### src/rtl/vmem_pkg.sv
// Shared constants and FSM state encoding for the vector memory sequencer.
package vmem_pkg;

  localparam int unsigned VLEN_DEF   = 16;
  localparam int unsigned DATA_W_DEF = 16;
  localparam int unsigned ADDR_W_DEF = 16;
  localparam int unsigned IDX_W_DEF  = $clog2(VLEN_DEF);

  typedef enum logic [2:0] {
    S_IDLE  = 3'd0,
    S_LOAD  = 3'd1,
    S_STORE = 3'd2,
    S_DRAIN = 3'd3,
    S_DONE  = 3'd4
  } state_e;

endpackage

### src/rtl/vmem_idx_gen.sv
// Issue-index counter with a running element address (base + i*stride, wrapping).
module vmem_idx_gen #(
  parameter int unsigned IDX_W  = 4,
  parameter int unsigned ADDR_W = 16
) (
  input  logic              i_clk,
  input  logic              i_rst,
  input  logic              i_load,
  input  logic              i_adv,
  input  logic [ADDR_W-1:0] i_base,
  input  logic [ADDR_W-1:0] i_stride,
  output logic [IDX_W-1:0]  o_idx,
  output logic [ADDR_W-1:0] o_addr,
  output logic              o_last
);

  logic [IDX_W-1:0]  r_idx;
  logic [ADDR_W-1:0] r_addr;
  logic [ADDR_W-1:0] r_stride;

  // Address is accumulated rather than multiplied; modulo wrap comes for free.
  always_ff @(posedge i_clk) begin
    if (i_rst) begin
      r_idx    <= '0;
      r_addr   <= '0;
      r_stride <= '0;
    end else if (i_load) begin
      r_idx    <= '0;
      r_addr   <= i_base;
      r_stride <= i_stride;
    end else if (i_adv) begin
      r_idx    <= r_idx + IDX_W'(1);
      r_addr   <= r_addr + r_stride;
    end
  end

  assign o_idx  = r_idx;
  assign o_addr = r_addr;
  assign o_last = &r_idx;

endmodule

### src/rtl/vec_mem_seq.sv
// Vector memory sequencer: walks VLEN DRAM words into or out of one vector register.
// Optional VMEM_STRIDE_EN adds a signed 6-bit element stride port.
module vec_mem_seq
  import vmem_pkg::*;
#(
  parameter int unsigned VLEN   = VLEN_DEF,
  parameter int unsigned DATA_W = DATA_W_DEF,
  parameter int unsigned ADDR_W = ADDR_W_DEF
) (
  input  logic                     Clk1,
  input  logic                     Rst,
  input  logic                     start,
  input  logic                     isStore,
  input  logic [ADDR_W-1:0]        baseAddr,
  input  logic [2:0]               vreg,
`ifdef VMEM_STRIDE_EN
  input  logic signed [5:0]        stride,
`endif
  output logic                     busy,
  output logic                     done,
  output logic [ADDR_W-1:0]        memAddr,
  output logic                     memRd,
  output logic                     memWr,
  input  logic                     memReady,
  output logic [DATA_W-1:0]        memWdata,
  input  logic [DATA_W-1:0]        memRdata,
  output logic [2:0]               vrfSel,
  output logic [$clog2(VLEN)-1:0]  vrfIdx,
  output logic                     vrfWrEn,
  output logic [DATA_W-1:0]        vrfWrData,
  input  logic [DATA_W-1:0]        vrfRdData
);

  localparam int unsigned IDX_W = $clog2(VLEN);

  state_e            r_state, w_state_nx;
  logic              r_busy, r_done, r_mem_rd, r_mem_wr, r_vrf_wr_en;
  logic              w_busy_nx, w_done_nx, w_rd_nx, w_wr_nx, w_wr_en_nx;
  logic [2:0]        r_vrf_sel;
  logic [IDX_W-1:0]  r_vrf_idx;
  logic              w_accept, w_adv, w_last;
  logic [IDX_W-1:0]  w_idx;
  logic [ADDR_W-1:0] w_addr, w_stride;

`ifdef VMEM_STRIDE_EN
  assign w_stride = ADDR_W'(stride);
`else
  assign w_stride = ADDR_W'(1);
`endif

  assign w_accept = (r_state == S_IDLE) && start;
  assign w_adv    = ((r_state == S_LOAD) || (r_state == S_STORE)) && memReady;

  vmem_idx_gen #(
    .IDX_W  (IDX_W),
    .ADDR_W (ADDR_W)
  ) u_idx_gen (
    .i_clk    (Clk1),
    .i_rst    (Rst),
    .i_load   (w_accept),
    .i_adv    (w_adv),
    .i_base   (baseAddr),
    .i_stride (w_stride),
    .o_idx    (w_idx),
    .o_addr   (w_addr),
    .o_last   (w_last)
  );

  // Next state and next values of the registered strobes.
  always_comb begin
    w_state_nx = r_state;
    w_wr_en_nx = 1'b0;
    case (r_state)
      S_IDLE:  if (start) w_state_nx = isStore ? S_STORE : S_LOAD;
      S_LOAD: begin
        w_wr_en_nx = memReady;
        if (memReady && w_last) w_state_nx = S_DRAIN;
      end
      S_STORE: if (memReady && w_last) w_state_nx = S_DONE;
      S_DRAIN: w_state_nx = S_DONE;
      S_DONE:  w_state_nx = S_IDLE;
      default: w_state_nx = S_IDLE;
    endcase
    w_rd_nx   = (w_state_nx == S_LOAD);
    w_wr_nx   = (w_state_nx == S_STORE);
    w_busy_nx = (w_state_nx == S_LOAD) || (w_state_nx == S_STORE) ||
                (w_state_nx == S_DRAIN);
    w_done_nx = (w_state_nx == S_DONE);
  end

  always_ff @(posedge Clk1) begin
    if (Rst) begin
      r_state     <= S_IDLE;
      r_busy      <= 1'b0;
      r_done      <= 1'b0;
      r_mem_rd    <= 1'b0;
      r_mem_wr    <= 1'b0;
      r_vrf_wr_en <= 1'b0;
      r_vrf_sel   <= '0;
      r_vrf_idx   <= '0;
    end else begin
      r_state     <= w_state_nx;
      r_busy      <= w_busy_nx;
      r_done      <= w_done_nx;
      r_mem_rd    <= w_rd_nx;
      r_mem_wr    <= w_wr_nx;
      r_vrf_wr_en <= w_wr_en_nx;
      if (w_accept) r_vrf_sel <= vreg;
      // Reads retire in order, so the write index equals the accepted issue index.
      if ((r_state == S_LOAD) && memReady) r_vrf_idx <= w_idx;
    end
  end

  assign busy    = r_busy;
  assign done    = r_done;
  assign memRd   = r_mem_rd;
  assign memWr   = r_mem_wr;
  assign memAddr = w_addr;
  assign vrfSel  = r_vrf_sel;
  assign vrfWrEn = r_vrf_wr_en;

  // DRAM read data arrives in the write cycle itself, so it is forwarded, gated by the strobe.
  assign vrfWrData = r_vrf_wr_en ? memRdata : '0;
  assign memWdata  = (r_state == S_STORE) ? vrfRdData : '0;
  assign vrfIdx    = (r_state == S_STORE) ? w_idx : r_vrf_idx;

endmodule

### config.mk
export PLATFORM = ihp-sg13g2
export DESIGN_NAME = vec_mem_seq
export DESIGN_NICKNAME = d
export VERILOG_FILES = /design/src/rtl/vmem_pkg.sv /design/src/rtl/vmem_idx_gen.sv /design/src/rtl/vec_mem_seq.sv
export SDC_FILE = /design/constraint.sdc
export NUM_CORES = 1
export LEC_CHECK = 0
export BUFFER_PORTS_ARGS = -buffer_cell sg13g2_buf_2
export CAP_MARGIN = 20
export CORE_ASPECT_RATIO = 0.7
export CORE_MARGIN = 30
export CORE_UTILIZATION = 44
export CTS_BUF_LIST = sg13g2_buf_2 sg13g2_buf_4 sg13g2_buf_8
export DETAILED_ROUTE_END_ITERATION = 7
export PLACE_DENSITY = 0.79
export SYNTH_ARGS = -nofsm -noshare
export SYNTH_HDL_FRONTEND = slang
export SYNTH_SLANG_ARGS = --single-unit
### constraint.sdc
create_clock -name Clk1 -period 1.2 [get_ports Clk1]
set_input_delay 0.12 -clock Clk1 [delete_from_list [all_inputs] [get_ports Clk1]]
set_output_delay 0.12 -clock Clk1 [all_outputs]
set_load 0.05 [all_outputs]
==> impl_metrics.csv, run 1 <==
group,metric,value,unit
logic_synthesis,synthCells,234,
sta,layout_setup_ws,0.0508,ns
layout,utilization,0.671,
placement,gp_congestion,0.493,
worst_hold_path,hold_depth,3,
logic_synthesis,yosysUniqueCellTypes,31,
floorplanning,start_util,0.452,
floorplanning,row_count,20,
detailed_routing,detail_route.wl_per_cell,27.9,um
critical_path,rr_startpoint,"u_idx_gen.o_addr[6]",
worst_hold_path,min-delay-start,"baseAddr[8]",
logic_synthesis,syn_avg_cell_area,16.0,sq um
floorplanning,die_h,137,um
detailed_routing,drt-pass1-iter-count,4,
detailed_routing,vias,2135,
grt,grt_usage,0.0647,
cts,cts_tree,"done",
sta,max_freq,0.870,GHz
sta,layout_worst_path_cycle_share,0.958,
logic_synthesis,yosysWarnings,1,
cts,cts_made_buffers,9,
detailed_routing,antenna_left,0,
job,drv_cap,0,
critical_path,ff2ff_path_depth,5,
layout,num-fill-cells,426,
status,status,"finished, final reports clean",
grt,grt_max_degree,9,
placement,placedCellCount,397,
logic_synthesis,netlist_area,3750,sq um
critical_path,worstSetupPathType,"flip-flop to flip-flop",
grt,grt-ovfl-total,0,
detailed_routing,routed_wl,11.6,mm
cts,clkSinkCount,35,
cts,clk_latency,0.22,ns
sta,fin_skew,0.0111,ns
layout,regArea,1730,sq um
layout,multiInputGateArea,1820,sq um
detailed_routing,drc,0,
layout,nets,469,
critical_path,critPathCaptureType,"flip-flop",
pwr,pwr_density_cell,513,nW/um^2
critical_path,startpoint_type,"flip-flop",
sta,hold_viol,0,
detailed_routing,vias_per_cell,5.12,
sta,fin_tns_setup,0,ns
layout,syn2layout_area_growth,48.6,%
sta,drv_slew,0,
floorplanning,die_w,170,um
worst_hold_path,hold_path.class,"input port to flip-flop",
placement,hpwl,9.67,mm
sta,layout_min_cycle_time,1.15,ns
critical_path,rrSetupSlack,0.05,ns
floorplanning,dieArea,23400,sq um
grt,grt_pass1_vias,2189,
critical_path,r2r_end,"u_idx_gen.o_addr[15]",
cts,cts_hold_buf,0,
cts,clkTransAtPathRegs,0.05,ns
placement,dp_slack,0.0385,ns
placement,numPortBuffers,115,
floorplanning,taps,0,
cts,root_buffer,"buf_4",
layout,diodes,0,
layout,fin_cells,417,
sta,whs,0.0734,ns
critical_path,arrival,1.25,ns
detailed_routing,dr.first_iter.drc_count,152,
sta,worstMarginPinSlew,0.234,ns
cts,cts.path.max_buffers,2,
floorplanning,core_area,8310,sq um
sta,setup_viol,0,
critical_path,cp_max_fo,5,
pwr,p_leak,211,nW
sta,relSlewSlack,0.906,
layout,drive_gt1_frac,0.348,
grt,grt_pass1_wl,16.5,mm
floorplanning,io_pins,116,
logic_synthesis,ys_ff_latch,35,
sta,fanout_violations,0,
pwr,ir_drop,3.72,mV
cts,htreeDepth,3,
worst_hold_path,hold_end,"u_idx_gen.o_addr[8]",
logic_synthesis,ys_seq_area_frac,0.457,
critical_path,critPathRequiredTime,1.30,ns
grt,antenna_found_initial,0,
[metrics by stage]
step                total power [W]  area, sq um
floorplan                   0.00205         4010
global placement            0.00225         5110
detailed placement          0.00226         5110
CTS                         0.00286         5490
global route                0.00296         5580
finish                      0.00286         5580
[cells by family (layout without fill, tap and decap cells)]
group                  Yosys count  in the layout  synth area share
AO/OA/AOI/OAI                   33             33            0.0851
XOR/XNOR                        14             14            0.0541
buffers and inverters           21            170            0.0580
flip-flops                      35             35             0.457
multiplexers                    10             10            0.0483
other                            1             35           0.00193
AND/OR/NAND/NOR                120            120             0.296
[critical path, cell delays in order, from the launching register on]
cell      delay [ns]
dfrbpq_2        0.21
and4_2          0.22
and3_2          0.19
nand4_1         0.14
mux2_1          0.16
a21o_1          0.11
[worst max path at each step]
stage,endpoint,slack (ns),from,cells past startpoint
final,u_idx_gen.o_addr[15],0.05,u_idx_gen.o_addr[6],5
after detailed placement,u_idx_gen.o_idx[1],0.04,r_state[1],7
after CTS,u_idx_gen.o_addr[7],0.004,r_state[1],5
after global placement,u_idx_gen.o_addr[15],0.06,u_idx_gen.o_addr[6],5
after floorplan,u_idx_gen.o_addr[15],0.03,u_idx_gen.o_addr[2],5
after global routing,memWdata[12],-0.01,r_state[2],6
[layer usage]
layer	vias to the layer above	wire length [um]	track usage
Metal5	-	0	0
Metal4	0	181	0
Metal3	29	4090	0.0867
Metal2	956	7360	0.182
Metal1	1150	-	-
[repair_timing]
item / in CTS / in global routing
resized for setup: 33 / 12
endpoints found under the setup margin: 18 / 36
setup buffers: 1 / 5
pin swaps: 2 / 5
[report_power, final]
group	internal (W)	total, W	switching [W]
clock	0.000303	0.000578	0.000275
sequential	0.00167	0.00172	0.0000435
combinational	0.000224	0.000566	0.000342
[flip-flops by register name, indices dropped and copies added (netlist names)]
register and cells:
u_idx_gen.o_addr 16, r_vrf_idx 4, u_idx_gen.o_idx 4, r_state 3, vrfSel 3, busy 1, memRd 1, memWr 1
u_idx_gen.r_stride 1, vrfWrEn 1
[cells in the final DEF, fill, tap and decap left out, types with 2 or more instances in the layout]
| master | instances |
|---|---|
| dfrbpq_1 | 27 |
| and2_1 | 43 |
| a221oi_1 | 2 |
| and4_1 | 3 |
| nand2b_1 | 2 |
| and4_2 | 2 |
| tiehi | 35 |
| buf_8 | 17 |
| xor2_1 | 9 |
| buf_2 | 101 |
| nor4_1 | 3 |
| o21ai_1 | 14 |
| nor2_1 | 12 |
| xnor2_1 | 5 |
| buf_1 | 26 |
| nand2_1 | 17 |
| inv_1 | 12 |
| a21oi_1 | 15 |
| or3_1 | 2 |
| buf_4 | 14 |
| nand4_1 | 5 |
| nand3_1 | 15 |
| and3_1 | 4 |
| nor3_1 | 3 |
| or2_1 | 2 |
| nor2b_1 | 3 |
| dfrbpq_2 | 8 |
| mux2_1 | 10 |
[final cells by class]
| class | count | share of cell area |
|---|---|---|
| repair buffers | 148 | 0.281 |
| multi-input cells | 177 | 0.327 |
| flip-flops and latches | 35 | 0.310 |
| tie cells | 35 | 0.0455 |
| clock buffers | 10 | 0.0250 |
| inverters | 7 | 0.00683 |
| clock inverters | 5 | 0.00488 |
[synthesized netlist by cell type (all sizes together)]
| cell type | instances | area, sq um |
|---|---|---|
| and4 | 5 | 72.6 |
| nor2b | 3 | 27.2 |
| or4 | 1 | 14.5 |
| tiehi | 1 | 7.26 |
| buf | 14 | 180 |
| o21ai | 14 | 127 |
| and2 | 43 | 390 |
| a21o | 1 | 12.7 |
| xor2 | 9 | 131 |
| nand3 | 15 | 136 |
| inv | 7 | 38.1 |
| a221oi | 2 | 29.0 |
| nand2 | 17 | 123 |
| nor2 | 13 | 94.3 |
| nand3b | 1 | 12.7 |
| a21oi | 16 | 151 |
| nor4 | 3 | 32.7 |
| nand4 | 5 | 54.4 |
| and3 | 5 | 63.5 |
| nand2b | 2 | 18.1 |
| dfrbpq | 35 | 1710 |
| mux2 | 10 | 181 |
| or3 | 2 | 25.4 |
| or2 | 2 | 18.1 |
| xnor2 | 5 | 72.6 |
| nor3 | 3 | 27.2 |
No activity file was read; power rests on OpenSTA's default activity.
==> run 2: changes to the inputs <==
Settings changed: REMOVE_ABC_BUFFERS from default to 1.
==> run 2 against run 1 <==
Effect of this change: the run now ends with negative setup slack unresolved; global-route usage fell by 0.22 points; combinational power rose by 5.7%; critical path depth increased by 2; clock skew is 0.0070 ns lower; cell count rose by 2.6%; sequential cell count stayed put; clock power rose by 0.7%; first-iteration DRC count down 9.9%; non-clock buffer count grew 12; highest routed layer unchanged.
==> impl_metrics.csv, run 2 (synthesized netlist as in run 1, its figures left out) <==
group,metric,value,unit
critical_path,critPathCaptureType,"primary output",
pwr,clock_power_share,0.202,
pwr,ir_drop,3.58,mV
sta,layout_min_cycle_time,1.24,ns
critical_path,arrival,1.12,ns
critical_path,r2r_end,"r_state[2]",
cts,clk_latency,0.23,ns
critical_path,cp_max_fo,7,
cts,htreeDepth,3,
sta,rsz0062_at_grt,"true",
critical_path,rrSetupSlack,-0.02,ns
floorplanning,start_util,0.452,
placement,hpwl,9.18,mm
pwr,power_frac_seq,0.592,
pwr,pwr_density_cell,503,nW/um^2
layout,diodes,0,
grt,antenna_found_initial,0,
sta,fanout_violations,0,
layout,layout_common_cells,"103 x buf_2, 42 x and2_1, 35 x tiehi",
layout,num-fill-cells,417,
sta,relSlewSlack,0.910,
critical_path,critPathRequiredTime,1.08,ns
critical_path,worstSetupPathType,"flip-flop to primary output",
grt,grt_pass1_vias,2265,
worst_hold_path,hold_depth,3,
sta,layout_worst_path_cycle_share,1.03,
floorplanning,core_area,8310,sq um
sta,worstMarginPinSlew,0.226,ns
sta,layout_setup_ws,-0.0399,ns
floorplanning,io_pins,116,
detailed_routing,detail_route.wl_per_cell,27.8,um
cts,cts_made_buffers,9,
critical_path,rr_startpoint,"r_state[2]",
cts,cts.path.max_buffers,2,
cts,cts_hold_buf,0,
layout,fin_cells,428,
sta,setup_viol,20,
floorplanning,taps,0,
cts,cts_tree,"done",
detailed_routing,vias,2226,
layout,mostFrequentLayoutCell,"buf_2",
cts,clkSinkCount,35,
worst_hold_path,min-delay-start,"vreg[0]",
cts,clkTransAtPathRegs,0.04,ns
placement,numPortBuffers,115,
grt,grt-ovfl-total,0,
critical_path,startpoint_type,"flip-flop",
grt,grt_pass1_wl,16.0,mm
critical_path,ff2ff_path_depth,12,
layout,nets,481,
job,drv_cap,0,
layout,drive_gt1_frac,0.343,
sta,fin_skew,0.00407,ns
cts,root_buffer,"buf_4",
pwr,p_leak,202,nW
pwr,power.switching,0.000691,W
placement,placedCellCount,400,
layout,largest_register_ffs,16,
detailed_routing,dr.first_iter.drc_count,137,
status,violations,"negative setup slack",
floorplanning,die_h,137,um
pwr,intPower,0.00220,W
floorplanning,die_w,170,um
detailed_routing,vias_per_cell,5.20,
floorplanning,row_count,20,
sta,whs,0.0614,ns
grt,grt_usage,0.0625,
grt,grt_max_degree,9,
placement,gp_congestion,0.593,
sta,max_freq,0.806,GHz
detailed_routing,routed_wl,11.9,mm
pwr,swShare,0.239,
sta,hold_viol,0,
status,status,"finished with violations",
detailed_routing,drt-pass1-iter-count,4,
detailed_routing,drc,0,
worst_hold_path,hold_path.class,"input port to flip-flop",
layout,syn2layout_area_growth,52.9,%
sta,drv_slew,0,
worst_hold_path,hold_end,"vrfSel[0]",
floorplanning,dieArea,23400,sq um
detailed_routing,antenna_left,0,
pwr,p_comb_frac,0.207,
-- run 2: changes by cell type in the layout (fill, tap and decap cells not counted), sizes merged --
cell / delta
buf: +11
-- run 2: metrics by stage --
stage | util | total power (W) | setup TNS [ns] | setup slack, ns | area (sq um)
floorplan | - | 0.00203 | -5.55 | -0.253 | 3820
global placement | 0.617 | 0.00224 | 0 | 0.0597 | 5130
detailed placement | 0.617 | 0.00225 | -0.0108 | -0.0108 | 5130
CTS | 0.659 | 0.00284 | 0 | 0.00147 | 5480
global route | 0.691 | 0.00298 | -1.81 | -0.100 | 5740
finish | 0.691 | 0.00289 | -0.437 | -0.0399 | 5740
-- run 2: power by group through the flow --
stage	clock [W]	sequential, W	combinational [W]
6_report	0.000582	0.00171	0.000598
5_1_grt	0.000633	0.00171	0.000637
4_1_cts	0.000585	0.00171	0.000552
3_5_place_dp	0	0.00172	0.000526
3_3_place_gp	0	0.00172	0.000520
2_1_floorplan	0	0.00182	0.000201
-- run 2: timing repair --
| action | CTS | global route |
|---|---|---|
| pin swaps | 1 | 18 |
| resized for setup | 22 | 35 |
| cloned | 0 | 0 |
| setup buffers | 11 | 4 |
| setup endpoints to repair | 22 | 32 |
-- run 2: worst max-delay path by stage --
stage | from | end | slack [ns] | cells after the start
global placement | r_state[0] | u_idx_gen.o_addr[5] | 0.06 | 7
global route | r_state[2] | memWdata[7] | -0.10 | 7
detailed placement | r_state[1] | u_idx_gen.o_addr[10] | -0.01 | 6
CTS | r_state[2] | memWdata[1] | 0.001 | 6
floorplan | r_state[2] | u_idx_gen.o_addr[15] | -0.25 | 5
finish | r_state[2] | memWdata[15] | -0.04 | 7
-- run 2: area by class of cell --
type | count | area [sq um] | share of cell area
Tie cell | 35 | 254 | 0.0442
Clock buffer | 9 | 131 | 0.0228
Clock inverter | 5 | 27.2 | 0.00474
Multi-Input combinational cell | 177 | 1850 | 0.321
Timing Repair Buffer | 160 | 1730 | 0.301
Sequential cell | 35 | 1720 | 0.300
Inverter | 7 | 38.1 | 0.00664
-- run 2: critical path, stage by stage, from the launching register on --
cell and delay (ns):
dfrbpq_2 0.19, nand2b_1 0.12, buf_1 0.10, nor2_2 0.08
buf_8 0.11, buf_8 0.08, and2_1 0.11, buf_8 0.10
-- run 2: routing by layer --
metal / vias up / global-route usage / wire (um)
Metal1: 1176 / - / -
Metal2: 997 / 0.141 / 6090
Metal3: 53 / 0.112 / 5530
Metal4: 0 / 0 / 272
Metal5: - / 0 / 0
==> run 3: changes to the inputs <==
Clock period 1.2 ns to 1 ns, I/O delays scaled along.
==> run 3 against run 2 <==
Effect of this change: the run still ends with negative setup slack unresolved; power rose by 26%; die area unchanged; utilization rose by 7.9 points; clock skew up 0.0029 ns; wire length rose by 15%; cell area grew 11%; non-clock buffer count grew 39; global-route usage grew 0.94 points; cell count rose by 9.1%; sequential share of layout area is 3.1 points lower; sequential power is 19% higher; via count rose by 12%; highest routed layer is now Metal5.
==> impl_metrics.csv, run 3 (synthesized netlist as in run 1, its figures left out) <==
group,metric,value,unit
pwr,ir_drop,6.71,mV
placement,numPortBuffers,115,
pwr,power.switching,0.000893,W
status,violations,"negative setup slack",
placement,hpwl,9.75,mm
critical_path,worstSetupPathType,"flip-flop to primary output",
critical_path,critPathMostFrequentCell,"buf_8",
pwr,pwr_density_cell,569,nW/um^2
grt,grt_usage,0.0719,
cts,clk_latency,0.23,ns
detailed_routing,routed_wl,13.7,mm
floorplanning,dieArea,23400,sq um
layout,diodes,0,
cts,root_buffer,"buf_4",
floorplanning,row_count,20,
grt,grt-ovfl-total,0,
sta,rsz0062_at_grt,"true",
pwr,finalPower,0.00364,W
cts,cts_hold_buf,0,
sta,max_freq,0.797,GHz
job,drv_cap,0,
layout,drive_gt1_frac,0.394,
floorplanning,taps,0,
floorplanning,core_area,8310,sq um
grt,antenna_found_initial,0,
layout,fin_cells,467,
critical_path,max_stage_delay,0.19,ns
layout,syn2layout_area_growth,70.3,%
layout,mostFrequentLayoutCell,"buf_2",
pwr,power_frac_seq,0.560,
floorplanning,io_pins,116,
sta,hold_viol,0,
status,status,"finished with violations",
critical_path,critPathRequiredTime,0.90,ns
sta,drv_slew,0,
sta,whs,0.0554,ns
placement,placed_area,5400,sq um
detailed_routing,antenna_left,0,
sta,layout_setup_ws,-0.254,ns
sta,fanout_violations,0,
sta,layout_worst_path_cycle_share,1.25,
detailed_routing,drc,0,
layout,largest_register_ffs,16,
cts,cts_made_buffers,9,
floorplanning,die_w,170,um
sta,fin_skew,0.00693,ns
layout,nets,520,
detailed_routing,dr.first_iter.drc_count,204,
detailed_routing,vias_per_cell,5.34,
detailed_routing,vias,2492,
placement,dp_slack,-0.167,ns
critical_path,slowest_stage,"dfrbpq_1",
sta,layout_min_cycle_time,1.25,ns
critical_path,cp_max_fo,8,
placement,gp_congestion,0.596,
critical_path,arrival,1.15,ns
cts,clkSinkCount,35,
critical_path,startpoint_type,"flip-flop",
layout,layout_common_cells,"108 x buf_2, 52 x buf_1, 39 x and2_1",
pwr,p_comb_frac,0.246,
sta,worstMarginPinSlew,0.219,ns
cts,cts.path.max_buffers,2,
pwr,intPower,0.00274,W
floorplanning,start_util,0.452,
pwr,swShare,0.245,
detailed_routing,drt-pass1-iter-count,4,
grt,grt_pass1_vias,2590,
placement,placedCellCount,426,
floorplanning,die_h,137,um
worst_hold_path,hold_path.class,"input port to flip-flop",
cts,cts_tree,"done",
layout,fin_area,6390,sq um
detailed_routing,detail_route.wl_per_cell,29.4,um
critical_path,path_cells,"buf_2, buf_8, nand2b_2, nor2_2, buf_8, buf_8, and2_1, buf_8",
cts,htreeDepth,3,
critical_path,critPathCaptureType,"primary output",
grt,grt_max_degree,9,
cts,clkTransAtPathRegs,0.05,ns
grt,grt_pass1_wl,18.7,mm
sta,setup_viol,54,
pwr,clock_power_share,0.194,
layout,num-fill-cells,341,
sta,relSlewSlack,0.913,
pwr,p_leak,184,nW
[run 3: cell types whose count changed in the layout (fill, tap and decap cells not counted), moves of 5 or more]
cell,delta
buf_1,+19
buf_8,+13
nor2_1,-7
nor2_2,+7
nand2_1,-6
nand2_2,+6
buf_2,+5
[run 3: layer usage]
layer	global-route usage	share of wire	routed length, um	up-vias
Metal4	0	0.058	795	2
Metal3	0.125	0.45	6180	112
Metal5	0	0.0015	21	-
Metal2	0.166	0.49	6710	1127
Metal1	-	-	-	1251
[run 3: power by group through the flow]
stage / Combinational (W) / Clock [W] / Sequential, W
after global routing: 0.000945 / 0.000767 / 0.00204
final: 0.000893 / 0.000706 / 0.00204
after detailed placement: 0.000700 / 0 / 0.00206
after floorplan: 0.000241 / 0 / 0.00219
after global placement: 0.000687 / 0 / 0.00205
after CTS: 0.000766 / 0.000702 / 0.00204
[run 3: final cells by class]
class	count	area, sq um	share of cell area
tie cells	35	254	0.0397
repair buffers	199	2310	0.361
inverters	7	38.1	0.00596
multi-input cells	177	1920	0.301
clock inverters	5	27.2	0.00426
clock buffers	9	131	0.0204
flip-flops and latches	35	1710	0.268
[run 3: path summary, 6_finish.rpt]
check	from	end	slack, ns	cells after the start
setup / recovery	r_state[2]	memWdata[7]	-0.25	8
setup reg to reg	r_state[2]	r_state[2]	-0.24	12
hold / removal	vreg[2]	vrfSel[2]	0.06	3
hold reg to reg	vrfSel[1]	vrfSel[1]	0.30	2
[run 3: what timing repair did]
item                                   4_1_cts  5_1_grt
setup buffers                               19       10
resized for setup                           49       49
endpoints found under the hold margin        0        0
pin swaps                                   21       31
setup endpoints to repair                   50       58
[run 3: critical path, delay by kind of cell, from the launching register on]
| family | cells | cell delay [ns] |
|---|---|---|
| buffers and inverters | 5 | 0.44 |
| DFF | 1 | 0.19 |
| and+or+nand+nor | 3 | 0.29 |
[run 3: metrics by stage]
stage | TNS [ns] | utilization
global placement | -1.94 | 0.650
CTS | -7.32 | 0.725
detailed placement | -2.86 | 0.650
floorplan | -15.03 | -
global route | -12.90 | 0.769
finish | -9.76 | 0.769
